===== src/rtl/evt_rate_meter_pkg.sv =====
// evt_rate_meter_pkg: shared FSM type and sizing helper for the event rate meter
package evt_rate_meter_pkg;
    typedef enum logic {IDLE, SEND} state_t;
    function automatic int ch_w(input int n);
        return (n > 1) ? $clog2(n) : 1;
    endfunction
endpackage


===== src/rtl/sat_counter.sv =====
// sat_counter: per-channel event counter that pins at all-ones and flags lost increments
module sat_counter
    import evt_rate_meter_pkg::*;
#(
    parameter int COUNT_W = 16
) (
    input  logic               clk,
    input  logic               rst,
    input  logic               clr,
    input  logic               inc,
    output logic [COUNT_W-1:0] count,
    output logic               sat
);
    // Count up on inc; once all-ones, hold and remember that an event was dropped
    always_ff @(posedge clk)
        if (rst || clr) begin
            count <= '0;
            sat   <= 1'b0;
        end else if (inc) begin
            if (&count) sat <= 1'b1;
            else count <= count + COUNT_W'(1);
        end
endmodule


===== src/rtl/evt_rate_meter.sv =====
// evt_rate_meter: windowed multi-channel event counter with snapshot drained over valid/ready
module evt_rate_meter
    import evt_rate_meter_pkg::*;
#(
    parameter int NUM_CH   = 4,
    parameter int COUNT_W  = 16,
    parameter int WINDOW_W = 24,
    localparam int CW      = ch_w(NUM_CH)
) (
    input  logic                clk,
    input  logic                rst,
    input  logic                en,
    input  logic                clear,
    input  logic [WINDOW_W-1:0] window_len,
    input  logic [NUM_CH-1:0]   evt,
    output logic                out_valid,
    input  logic                out_ready,
    output logic [CW-1:0]       out_ch,
    output logic [COUNT_W-1:0]  out_count,
    output logic                out_sat,
    output logic                out_last,
    output logic                overrun
);
    logic [WINDOW_W-1:0]             timer, len_q;
    logic                            term, snap, load, last_hs, ovr_set;
    logic [NUM_CH-1:0][COUNT_W-1:0]  cnt, cnt_in, sh_cnt;
    logic [NUM_CH-1:0]               sat, sat_in, sh_sat;
    state_t                          state, state_d;
    logic [CW-1:0]                   ch_d;

    assign term = en && (len_q != '0) && (timer == len_q - WINDOW_W'(1));
    assign snap = term && !clear;

    // Window timer: runs while enabled, restarts with a freshly sampled length at each window start
    always_ff @(posedge clk)
        if (rst || clear || term) begin
            timer <= '0;
            len_q <= window_len;
        end else if (en) timer <= timer + WINDOW_W'(1);

    for (genvar i = 0; i < NUM_CH; i++) begin : g_ch
        sat_counter #(.COUNT_W(COUNT_W)) u_cnt (
            .clk   (clk),
            .rst   (rst),
            .clr   (clear || term),
            .inc   (en && evt[i]),
            .count (cnt[i]),
            .sat   (sat[i])
        );
        assign cnt_in[i] = (en && evt[i] && !(&cnt[i])) ? cnt[i] + COUNT_W'(1) : cnt[i];
        assign sat_in[i] = sat[i] || (en && evt[i] && (&cnt[i]));
    end

    // Snapshot every channel together, folding in any event on the terminal cycle
    always_ff @(posedge clk)
        if (rst) begin
            sh_cnt <= '0;
            sh_sat <= '0;
        end else if (load) begin
            sh_cnt <= cnt_in;
            sh_sat <= sat_in;
        end

    // Drain state, channel pointer and sticky overrun flag
    always_ff @(posedge clk)
        if (rst) begin
            state   <= IDLE;
            out_ch  <= '0;
            overrun <= 1'b0;
        end else begin
            state   <= state_d;
            out_ch  <= ch_d;
            overrun <= overrun || ovr_set;
        end

    // Advance on each accepted word; a snapshot is taken only when the drain is idle or just finishing
    always_comb begin
        last_hs = (state == SEND) && out_ready && (out_ch == CW'(NUM_CH - 1));
        load    = snap && ((state == IDLE) || last_hs);
        ovr_set = snap && !load;
        state_d = load ? SEND : last_hs ? IDLE : state;
        ch_d    = (load || last_hs) ? '0 :
                  ((state == SEND) && out_ready) ? out_ch + CW'(1) : out_ch;
    end

    assign out_valid = (state == SEND);
    assign out_count = sh_cnt[out_ch];
    assign out_sat   = sh_sat[out_ch];
    assign out_last  = out_valid && (out_ch == CW'(NUM_CH - 1));
endmodule


===== config.mk =====
export PLATFORM = ihp-sg13g2
export DESIGN_NAME = evt_rate_meter
export DESIGN_NICKNAME = d
export VERILOG_FILES = /design/src/rtl/evt_rate_meter_pkg.sv /design/src/rtl/sat_counter.sv /design/src/rtl/evt_rate_meter.sv
export SDC_FILE = /design/constraint.sdc
export NUM_CORES = 1
export LEC_CHECK = 0
export BUFFER_PORTS_ARGS = -buffer_cell sg13g2_buf_1
export CORE_MARGIN = 20
export CORE_UTILIZATION = 60
export DETAILED_ROUTE_END_ITERATION = 8
export PLACE_DENSITY = 0.8
export SYNTH_ARGS = -nofsm -noshare
export SYNTH_HDL_FRONTEND = slang
export SYNTH_HIERARCHICAL = 1
export SYNTH_SLANG_ARGS = --single-unit

===== constraint.sdc =====
create_clock -name clk -period 3.1 [get_ports clk]
set_input_delay 0.155 -clock clk [delete_from_list [all_inputs] [get_ports clk]]
set_output_delay 0.155 -clock clk [all_outputs]
set_load 0.005 [all_outputs]

### Word-level counts from Yosys, hierarchy flattened

Index checks and enable logic that the tools add are counted.

* word-level logic and storage cells: 95
* output and inout bits: 22
* register bits: 188

* equality and inequality tests: 2
* add/subtract/negate cells: 7
* bitwise logic cells: 5
* order comparisons: 1
* reduce and logical (&&, ||, !) cells: 52
* mux-type cells: 10

Operators by type and width (count)
* 16-bit 2-to-1 mux: 5
* 17-bit AND reduction: 4
* 16-bit by 1-bit adder with 16-bit output, second input constant: 4
* 16-bit AND reduction: 4
* 16-bit binary-select mux with 2-bit select: 1
* 24-bit by 1-bit adder with 24-bit output, second input constant: 1
* 24-bit == test: 1
* 24-bit nonzero test: 1
* 24-bit by 1-bit subtractor with 24-bit output, second input constant: 1
* 1-bit logical AND: 20
* 1-bit logical OR: 11
* 2-bit AND reduction: 4
* 1-bit logical NOT: 6
* 1-bit inverter: 5
* 2-bit by 3-bit < comparator with 1-bit output, second input constant: 1
* 1-bit 2-to-1 mux: 3
* 2-bit by 1-bit adder with 2-bit output, second input constant: 1
* 1-bit binary-select mux with 2-bit select: 1
* 2-bit == test, second input constant: 1
* 2-bit nonzero test: 1
* 2-bit OR reduction: 1

### Logic depth before layout (Yosys ltp)

Gate-level depths: netlist of run 1.

* depth after elaboration: 8
* mapped depth: 15

### Hierarchy

The synthesis of run 1 kept the hierarchy.

By module, submodules not included
* evt_rate_meter: seq. area each 5878.7 um^2, area an instance 14246.4 um^2, cells each 891, instances 1
* sat_counter: seq. area each 832.8 um^2, area an instance 1716.4 um^2, cells each 104, instances 4

### Worst setup path before layout of run 1

OpenSTA, ideal clock, no wires.

* kind: register -> register
* from: reg len_q[4]
* to: reg g_ch[0].u_cnt.count[11]
* arrival: 2.196 ns
* cell stages (with the launch flop): 16
* period minus slack after synthesis: 2.321 ns
* path slack: 0.779 ns
* buffers on the path: 6
* path through: dfrbpq_1 > buf_1 > nor4_1 > and3_2 > buf_4 > mux2_1 > nor4_1 > nand4_1 > nor4_2 > buf_2 > buf_2 > or2_1 > or2_1 > buf_1 > buf_1 > nor3_1

* longest elaborated chain between the ends: 5
* elaborated cells between the ends (all ways): 7

Ends and longest elaborated chain
* start, declared: line evt_rate_meter.sv:24 `logic [WINDOW_W-1:0] timer, len_q;`
* start signal, assigned: line evt_rate_meter.sv:38 `len_q <= window_len;`
* 24-bit by 1-bit subtractor with 24-bit output / 24-bit nonzero test (equally long branches): line evt_rate_meter.sv:31 `assign term = en && (len_q != '0) && (timer == len_q - WINDOW_W'(1));`
* 24-bit == test / 1-bit logical AND (equally long branches): line evt_rate_meter.sv:31
* 1-bit logical AND *: line evt_rate_meter.sv:31
* 1-bit logical OR *: line evt_rate_meter.sv:45 `.clr (clear || term),`
* 1-bit logical OR *: line sat_counter.sv:16 `if (rst || clr) begin`
* end signal, assigned: line sat_counter.sv:21 `else count <= count + COUNT_W'(1);`
* end, declared: line sat_counter.sv:11 `output logic [COUNT_W-1:0] count,`

Every way passes the cells marked *; elsewhere a longest branch is shown, timed or not.
A chain may end at the register's enable or synchronous reset.

### Worst setup path after layout of run 1

* from: reg len_q[3]
* to: reg g_ch[3].u_cnt.count[8]

* longest elaborated chain between the ends: 5
* elaborated cells between the ends (all ways): 7

Ends and longest elaborated chain (line)
* 24-bit by 1-bit subtractor with 24-bit output / 24-bit nonzero test (equally long branches): evt_rate_meter.sv:31
* 24-bit == test / 1-bit logical AND (equally long branches): evt_rate_meter.sv:31
* 1-bit logical AND *: evt_rate_meter.sv:31
* 1-bit logical OR *: evt_rate_meter.sv:45
* 1-bit logical OR *: sat_counter.sv:16
* end signal, assigned: sat_counter.sv:21
* end, declared: sat_counter.sv:11

Marks and branches as above.

==> results of run 1 <==
worst register-to-register path, stage delays in order (launching register included):
cell      delay (ns)
dfrbpq_1        0.25
nor4_1          0.33
and3_2          0.25
buf_1           0.17
nand3_1         0.13
a221oi_1        0.19
nand4_1         0.18
nor4_2          0.32
or2_1           0.28
or2_1           0.22
buf_1           0.20
nor2_1          0.07
mux2_1          0.12
through the flow:
stage | utilization [%] | hold slack (ns)
final | 72.2 | 0.0478
after global routing | 72.2 | 0.0294
after CTS | 72.2 | 0.0126
after detailed placement | 66.6 | 0.277
after global placement | 66.6 | 0.278
after floorplan | - | 0.262
cell usage after synthesis, types with 9 or more instances:
library cell and instances:
dfrbpq_1 188, nand4_1 56, nor2_1 108, or2_1 19, inv_1 109, mux4_1 17, xor2_1 39, a21oi_1 85
xnor2_1 38, o21ai_1 42, nor3_1 73, buf_4 10, mux2_1 50, nor4_1 15, a221oi_1 75, nor2b_1 23
buf_8 9, or3_1 15, and4_1 25, nand3_1 45, and2_1 40, nand2_1 63, buf_1 66, nand3b_1 12
nand2b_1 14, and3_1 23, buf_2 12
how the worst max path moves through the flow:
stage,from,end,slack [ns],depth (start not counted)
after floorplan,len_q[4],g_ch[0].u_cnt/count[11],0.78,15
after global placement,len_q[6],g_ch[1].u_cnt/count[8],0.51,12
after detailed placement,len_q[3],g_ch[3].u_cnt/count[8],0.34,12
after CTS,len_q[3],g_ch[1].u_cnt/count[9],0.34,12
after global routing,len_q[3],g_ch[1].u_cnt/count[10],0.09,12
final,len_q[3],g_ch[3].u_cnt/count[8],0.29,12
flip-flops by register name (all words and copies together), names as in the netlist:
register and flops:
out_valid 1, out_ch 2, g_ch.u_cnt/count 64, sh_sat 4
len_q 24, g_ch.u_cnt/sat 4, sh_cnt 64, timer 24
overrun 1
repair_timing:
item,CTS,global route
hold endpoints to repair,24,0
hold buffers,24,0
gates resized for setup,0,0
where the power goes:
| part | switching, mW | internal, mW | total (mW) |
|---|---|---|---|
| Clock | 0.759 | 1.54 | 2.29 |
| Sequential | 0.0302 | 3.31 | 3.34 |
| Combinational | 0.141 | 0.0875 | 0.229 |
| Total | 0.930 | 4.93 | 5.86 |
cells in the final DEF, fill, tap and decap left out, drive strengths merged:
| cell | Yosys | layout |
|---|---|---|
| nand3b | 12 | 12 |
| a22oi | 7 | 7 |
| nor4 | 22 | 22 |
| mux4 | 17 | 17 |
| nor3 | 74 | 74 |
| xnor2 | 38 | 38 |
| and3 | 24 | 24 |
| and4 | 29 | 29 |
| a21oi | 85 | 85 |
| inv | 109 | 113 |
| dfrbpq | 188 | 188 |
| a221oi | 75 | 75 |
| nor2 | 108 | 108 |
| or3 | 15 | 15 |
| buf | 97 | 202 |
| or2 | 19 | 19 |
| a21o | 4 | 4 |
| nand2 | 63 | 63 |
| o21ai | 42 | 42 |
| and2 | 44 | 44 |
| dlygate4sd3 | 0 | 24 |
| nand3 | 45 | 45 |
| nand2b | 14 | 14 |
| nand4 | 56 | 56 |
| tiehi | 5 | 188 |
| xor2 | 39 | 39 |
| or4 | 3 | 3 |
| nor2b | 23 | 23 |
| mux2 | 50 | 50 |
kinds of logic (layout without fill, tap and decap cells):
family,count (synthesis),after routing,share of synthesized area (%)
AO/OA/AOI/OAI,213,213,11.2
buffers and inverters,206,339,7.29
other,5,188,0.172
XOR/XNOR,77,77,5.29
AND/OR/NAND/NOR,551,551,25.0
flip-flops,188,188,43.6
multiplexers,67,67,7.37
layout make-up:
type / count / share of cell area, %
multi-input combinational: 908 / 42.1
timing repair buffer: 177 / 6.13
clock buffer: 49 / 6.13
sequential: 188 / 37.6
tie: 188 / 5.56
inverter: 109 / 2.42
clock inverter: 4 / 0.0888
metal layers:
layer   global-route usage (%)  wire [µm]  up-vias
Metal1                       -          -     5269
Metal2                    27.4      21800     4752
Metal3                    15.8      17400      327
Metal4                   0.375       1910        6
Metal5                       0          6        -
==> results.tsv, run 1 <==
stage	metric	value	unit
run_status	status	complete, but fails checks	
run_status	violations	fanout limit	
final_layout	area_delta_synth_final	16.2	%
sta	rsz0062_at_grt	false	
sta	tightestPinTransition	0.471	ns
synth	synth_cells	1307	
sta	finalSetupViolCount	0	
final_layout	register_area	9210	µm²
place	dp.final_hpwl	31200	µm
final_layout	n_fill_cell	1504	
route	firstDrtPassIters	5	
clock_network	clk_pin_slew	0.03	ns
sta	fin_crit	2.81	ns
worst_setup_path	cp_top_family	simple AND/OR/NAND/NOR gates	
synth	synth_area	21100	µm²
place	io_buffers	54	
worst_setup_path	path_cells	nor4_1 > and3_2 > buf_1 > nand3_1 > a221oi_1 > nand4_1 > nor4_2 > or2_1 > or2_1 > buf_1 > nor2_1 > mux2_1	
clock_network	htree_levels	5	
synth	synth.avg_cell_area	16.2	µm²
final_layout	drive_above_1_share	4.13	%
final_layout	fin_cells	1623	
clock_network	clockRootBuffer	buf_8	
global_route	grt_pass1_wl	65200	µm
sta	slew_headroom	81.2	%
worst_setup_path	rrSetupSlack	0.29	ns
worst_hold_path	hold_class	in2reg	
route	wirelength	41100	µm
worst_hold_path	min_from	rst	
clock_network	cts_tree	done	
power	power	5.86	mW
worst_setup_path	crit_arrival	3.07	ns
route	viasPerCell	6.38	
worst_setup_path	cp_max_fo	8	
floorplanning	start_util	62.2	%
final_layout	nNetsFinal	1654	
clock_network	numCtsBuffers	49	
clock_network	cts.sinks	188	
sta	fin_worst_skew	0.00855	ns
run	drv_cap	0	
route	wl_per_cell	25.3	µm
floorplanning	fp.dieW	228	µm
worst_setup_path	slowest_delay	0.33	ns
route	first_iter_violations	703	
clock_network	clk_path_buf_depth	3	
clock_network	clock_latency	0.38	ns
worst_hold_path	min_delay_path_depth	2	
global_route	grt_pass1_vias	10100	
worst_setup_path	cp-end-kind	flop	
global_route	grt.overflow.total	0	
floorplanning	die_area	51800	µm²
route	remaining_drc_errors	0	
synth	yosys_most_used_dff	dfrbpq_1	
global_route	grt_util_all_layers	10.6	%
synth	synth_warnings	7	
worst_setup_path	crit_type	reg2reg	
final_layout	multi_input_area	10300	µm²
worst_setup_path	reg2reg_depth	12	
global_route	grt_max_degree	17	
floorplanning	tap_cells	0	
worst_setup_path	start_kind	flop	
worst_setup_path	critical_path_required	3.36	ns
sta	layout_setup_ws	0.286	ns
sta	hold_viol_final	0	
floorplanning	die_y	228	µm
floorplanning	io_pins	55	
power	ir_worst_vdd	4.41	mV
sta	fin_tns_setup	0	ns
sta	finalCritPeriodShare	90.8	%
synth	synth_top_area_share	43.6	%
synth	synth_seq_area_share	43.6	%
worst_setup_path	r2r-end	g_ch[3].u_cnt/count[8]	
synth	synth_largest_area_cell	dfrbpq_1	
sta	maxSlewViolCount	0	
sta	drv_fanout	1	
final_layout	diodes	0	
worst_hold_path	whs_endpoint	sh_cnt[15]	
route	ant_nets	0	
worst_setup_path	crit_buf_inv	2	
global_route	antenna_found_initial	0	
power	p_leak	727	nW
power	powerDensity	239	nW/µm²
place	place_area	22600	µm²
route	vias	10400	
floorplanning	row_count	48	
synth	synth_cell_types	36	
place	gp_congestion	0.487	
sta	fmax	355	MHz
clock_network	postCtsSetupBuffers	0	
worst_setup_path	timing.rr.start	len_q[3]	
synth	synthTopCellsByArea	dfrbpq_1 44%, a221oi_1 5.2%, mux2_1 4.3%	
floorplanning	coreArea	34000	µm²
synth	synth_seq_cells	188	
place	dpl.cell_count	1546	
place	post-place-ws	0.344	ns
worst_setup_path	slowest_stage	nor4_1	
final_layout	final_area	24500	µm²
Power figures use the tool's default switching activity.
==> run 2, diff against run 1 <==
--- a/config.mk
+++ b/config.mk
@@ -5,6 +5,7 @@
 export SDC_FILE = /design/constraint.sdc
 export NUM_CORES = 1
 export LEC_CHECK = 0
+export ABC_AREA = 1
 export BUFFER_PORTS_ARGS = -buffer_cell sg13g2_buf_1
 export CORE_MARGIN = 20
 export CORE_UTILIZATION = 60
==> run 2 against run 1 <==
The run still ends with fanout limit unresolved. Global-route usage down 0.76 points. Die area decreased by 0.81%. Non-clock buffer count decreased by 5. Core utilization down 0.095 points. Highest routed layer unchanged. Clock skew increased by 0.021 ns. Maximum frequency grew 4.7%. Worst hold slack improved by 0.0058 ns.
==> results.tsv, run 2 <==
stage	metric	value	unit	change
power	clockPowerShare	39.1	%	about the same
sta	fin_crit	2.69	ns	-0.126 ns
floorplanning	io_pins	55		unchanged
sta	maxSlewViolCount	0		unchanged
route	viasPerCell	5.58		-13%
place	dp.final_hpwl	28800	µm	-7.9%
route	wl_per_cell	20.3	µm	-20%
sta	drv_fanout	1		unchanged
power	intPower	4.92	mW	-0.14%
sta	finalCritPeriodShare	86.7	%	-4.1 points
final_layout	register_area	9210	µm²	unchanged
run	drv_cap	0		unchanged
power	sw_frac_of_total	15.5	%	-0.39 points
synth	synth.avg_cell_area	14.0	µm²	-14%
final_layout	drive_above_1_share	6.34	%	+2.2 points
place	dpl.cell_count	1768		+14%
clock_network	cts_tree	done		
synth	synth_seq_area_share	44.1	%	+0.43 points
power	ir_worst_vdd	5.40	mV	+22%
route	remaining_drc_errors	0		unchanged
floorplanning	tap_cells	0		unchanged
sta	rsz0062_at_grt	false		
route	firstDrtPassIters	5		unchanged
synth	synthTopCellsByArea	dfrbpq_1 44%, nand3_1 10%, nand2_1 10%		
global_route	grt.overflow.total	0		unchanged
route	metal4_length	1560	µm	-18%
power	p_leak	705	nW	-3.0%
worst_setup_path	endpoint	len_q[5]		
worst_setup_path	crit_type	reg2reg		
synth	synth.most_common_cell	nand2_1		
power	powerDensity	239	nW/µm²	about the same
place	post-place-ws	0.302	ns	-0.0422 ns
worst_setup_path	cp_max_fo	8		unchanged
sta	fin_worst_skew	0.0296	ns	+0.0211 ns
global_route	grt_max_degree	17		unchanged
clock_network	clockRootBuffer	buf_8		
final_layout	final_cell_mix	291 x nand2_1, 239 x nand3_1, 188 x dfrbpq_1, 188 x tiehi, 161 x inv_1		
place	io_buffers	54		unchanged
clock_network	clock_latency	0.39	ns	about the same
final_layout	mostFrequentLayoutCell	nand2_1		
power	power.switching	0.902	mW	-3.0%
place	place_area	22400	µm²	-0.76%
run_status	status	complete, but fails checks		
global_route	grt_pass1_wl	61300	µm	-6.0%
floorplanning	die_y	227	µm	-0.40%
sta	hold_slack	0.0536	ns	+0.00583 ns
sta	layout_setup_ws	0.411	ns	+0.126 ns
sta	tightestPinTransition	0.340	ns	-0.131 ns
worst_setup_path	startpoint	len_q[1]		
final_layout	top_regs	g_ch.u_cnt/count: 64 flops, sh_cnt: 64 flops		
clock_network	clk_pin_slew	0.03	ns	about the same
sta	fin_tns_setup	0	ns	unchanged
final_layout	area_delta_synth_final	16.6	%	
route	ant_nets	0		unchanged
synth	yosys_most_used_dff	dfrbpq_1		
route	first_iter_violations	549		-22%
run_status	violations	fanout limit		
sta	slew_headroom	86.4	%	+5.2 points
sta	finalSetupViolCount	0		unchanged
clock_network	cts-resized-gates	0		unchanged
floorplanning	start_util	61.9	%	-0.29 points
synth	synth_top_area_share	44.1	%	+0.43 points
worst_hold_path	hold_class	in2reg		
worst_hold_path	min_delay_path_depth	4		+2
worst_setup_path	cp-end-kind	flop		
worst_setup_path	crit_arrival	2.92	ns	-0.15 ns
floorplanning	die_area	51400	µm²	-0.81%
worst_setup_path	start_kind	flop		
synth	synth_common_cells	291 x nand2_1, 239 x nand3_1, 188 x dfrbpq_1		
clock_network	numCtsBuffers	49		unchanged
power	pwr-share-comb	3.7	%	-0.2 points
synth	synth_area	20900	µm²	-0.98%
sta	hold_viol_final	0		unchanged
synth	synth_cell_types	29		-19%
floorplanning	coreArea	33800	µm²	-0.51%
worst_setup_path	timing.rr.start	len_q[1]		
final_layout	multi_input_area	9850	µm²	-4.6%
worst_setup_path	r2r-end	len_q[5]		
final_layout	final_area	24400	µm²	-0.64%
final_layout	fin_cells	1846		+14%
final_layout	n_fill_cell	1634		+8.6%
worst_setup_path	reg2reg_depth	20		+8
synth	synth_warnings	7		unchanged
final_layout	diodes	0		unchanged
clock_network	clk_path_buf_depth	3		unchanged
synth	synth_largest_area_cell	dfrbpq_1		
place	gp_congestion	0.527		+8.2%
worst_setup_path	critical_path_required	3.33	ns	-0.03 ns
sta	fmax	372	MHz	+4.7%
global_route	grt_pass1_vias	10100		-0.15%
synth	synth_cells	1498		+15%
route	wl_metal3	15100	µm	-13%
global_route	antenna_found_initial	0		unchanged
clock_network	cts.sinks	188		unchanged
route	wirelength	37500	µm	-8.7%
worst_setup_path	rrSetupSlack	0.41	ns	+0.13 ns
clock_network	htree_levels	5		unchanged
route	vias	10300		-0.55%
global_route	grt_util_all_layers	9.81	%	-0.76 points
final_layout	nNetsFinal	1877		+13%
floorplanning	fp.dieW	227	µm	-0.40%
synth	synth_seq_cells	188		unchanged
power	seqPwrFrac	57.2	%	+0.3 points
floorplanning	row_count	48		unchanged
route	metal2Wirelength	20700	µm	-5.0%
## run 2: changes by cell type after synthesis, moves of 25 or more
| cell | change |
|---|---|
| a21oi_1 | -26 |
| a221oi_1 | -75 |
| and2_1 | -40 |
| and4_1 | -25 |
| buf_1 | -46 |
| inv_1 | +48 |
| mux2_1 | -50 |
| nand2_1 | +228 |
| nand3_1 | +194 |
| nand4_1 | -35 |
| nor2_1 | +29 |
| o21ai_1 | +28 |
| xnor2_1 | +31 |
## run 2: how the worst min path moves through the flow
| stage | startpoint | slack (ns) | endpoint |
|---|---|---|---|
| CTS | out_ready | 0.04 | out_ch[0] |
| finish | out_ready | 0.05 | out_ch[1] |
| global route | out_ready | 0.01 | out_ch[0] |
| detailed placement | g_ch[2].u_cnt/sat | 0.27 | g_ch[2].u_cnt/sat |
| global placement | g_ch[1].u_cnt/sat | 0.27 | g_ch[1].u_cnt/sat |
| floorplan | rst | 0.21 | out_valid |
## run 2: power groups by stage
stage	Clock (mW)	Sequential [mW]	Combinational [mW]
after floorplan	0	3.36	0.149
after global placement	0	3.36	0.184
after detailed placement	0	3.36	0.190
after CTS	2.31	3.33	0.209
after global routing	2.41	3.33	0.246
final	2.28	3.33	0.216
## run 2: stage by stage
stage	power [mW]	utilization [%]
finish	5.83	72.1
global placement	3.54	66.4
detailed placement	3.55	66.4
floorplan	3.50	-
global route	5.99	72.1
CTS	5.85	72.1
## run 2: cell families after synthesis
logic type | Yosys count | synth area share (%)
AND/OR/NAND/NOR | 838 | 34.1
other | 5 | 0.174
AO/OA/AOI/OAI | 148 | 6.60
flip-flops | 188 | 44.1
buffers and inverters | 226 | 8.64
XOR/XNOR | 93 | 6.46
## run 2: what timing repair did
item,in CTS,in global routing
hold buffers,24,0
hold endpoints to repair,24,0
setup endpoints to repair,0,39
setup buffers,0,1
## run 2: critical path: stages, from the launching register on
cell,delay (ns)
dfrbpq_1,0.20
nor2_2,0.11
nand4_1,0.19
nor3_2,0.17
nand4_1,0.14
buf_4,0.12
nor2_2,0.05
nand2_2,0.08
nor2_2,0.09
nand2_2,0.08
o21ai_1,0.13
nand2_1,0.07
nand2_1,0.04
nand3_1,0.14
inv_2,0.04
nand3_1,0.18
nand3_1,0.17
buf_1,0.22
buf_1,0.20
nand2_1,0.09
o21ai_1,0.05
## run 2: routing by layer
| metal | vias up | global-route usage [%] | share of wire (%) |
|---|---|---|---|
| Metal2 | 4448 | 26.2 | 55 |
| Metal5 | - | 0 | 0.37 |
| Metal3 | 296 | 14.3 | 40 |
| Metal4 | 10 | 0.0598 | 4.2 |
| Metal1 | 5543 | - | - |
## run 2: cell type report
| type | count | share of cell area, % |
|---|---|---|
| flip-flops and latches | 188 | 37.8 |
| tie cells | 188 | 5.60 |
| repair buffers | 172 | 6.14 |
| clock inverters | 4 | 0.0894 |
| multi-input cells | 1079 | 40.4 |
| inverters | 166 | 3.78 |
| clock buffers | 49 | 6.17 |
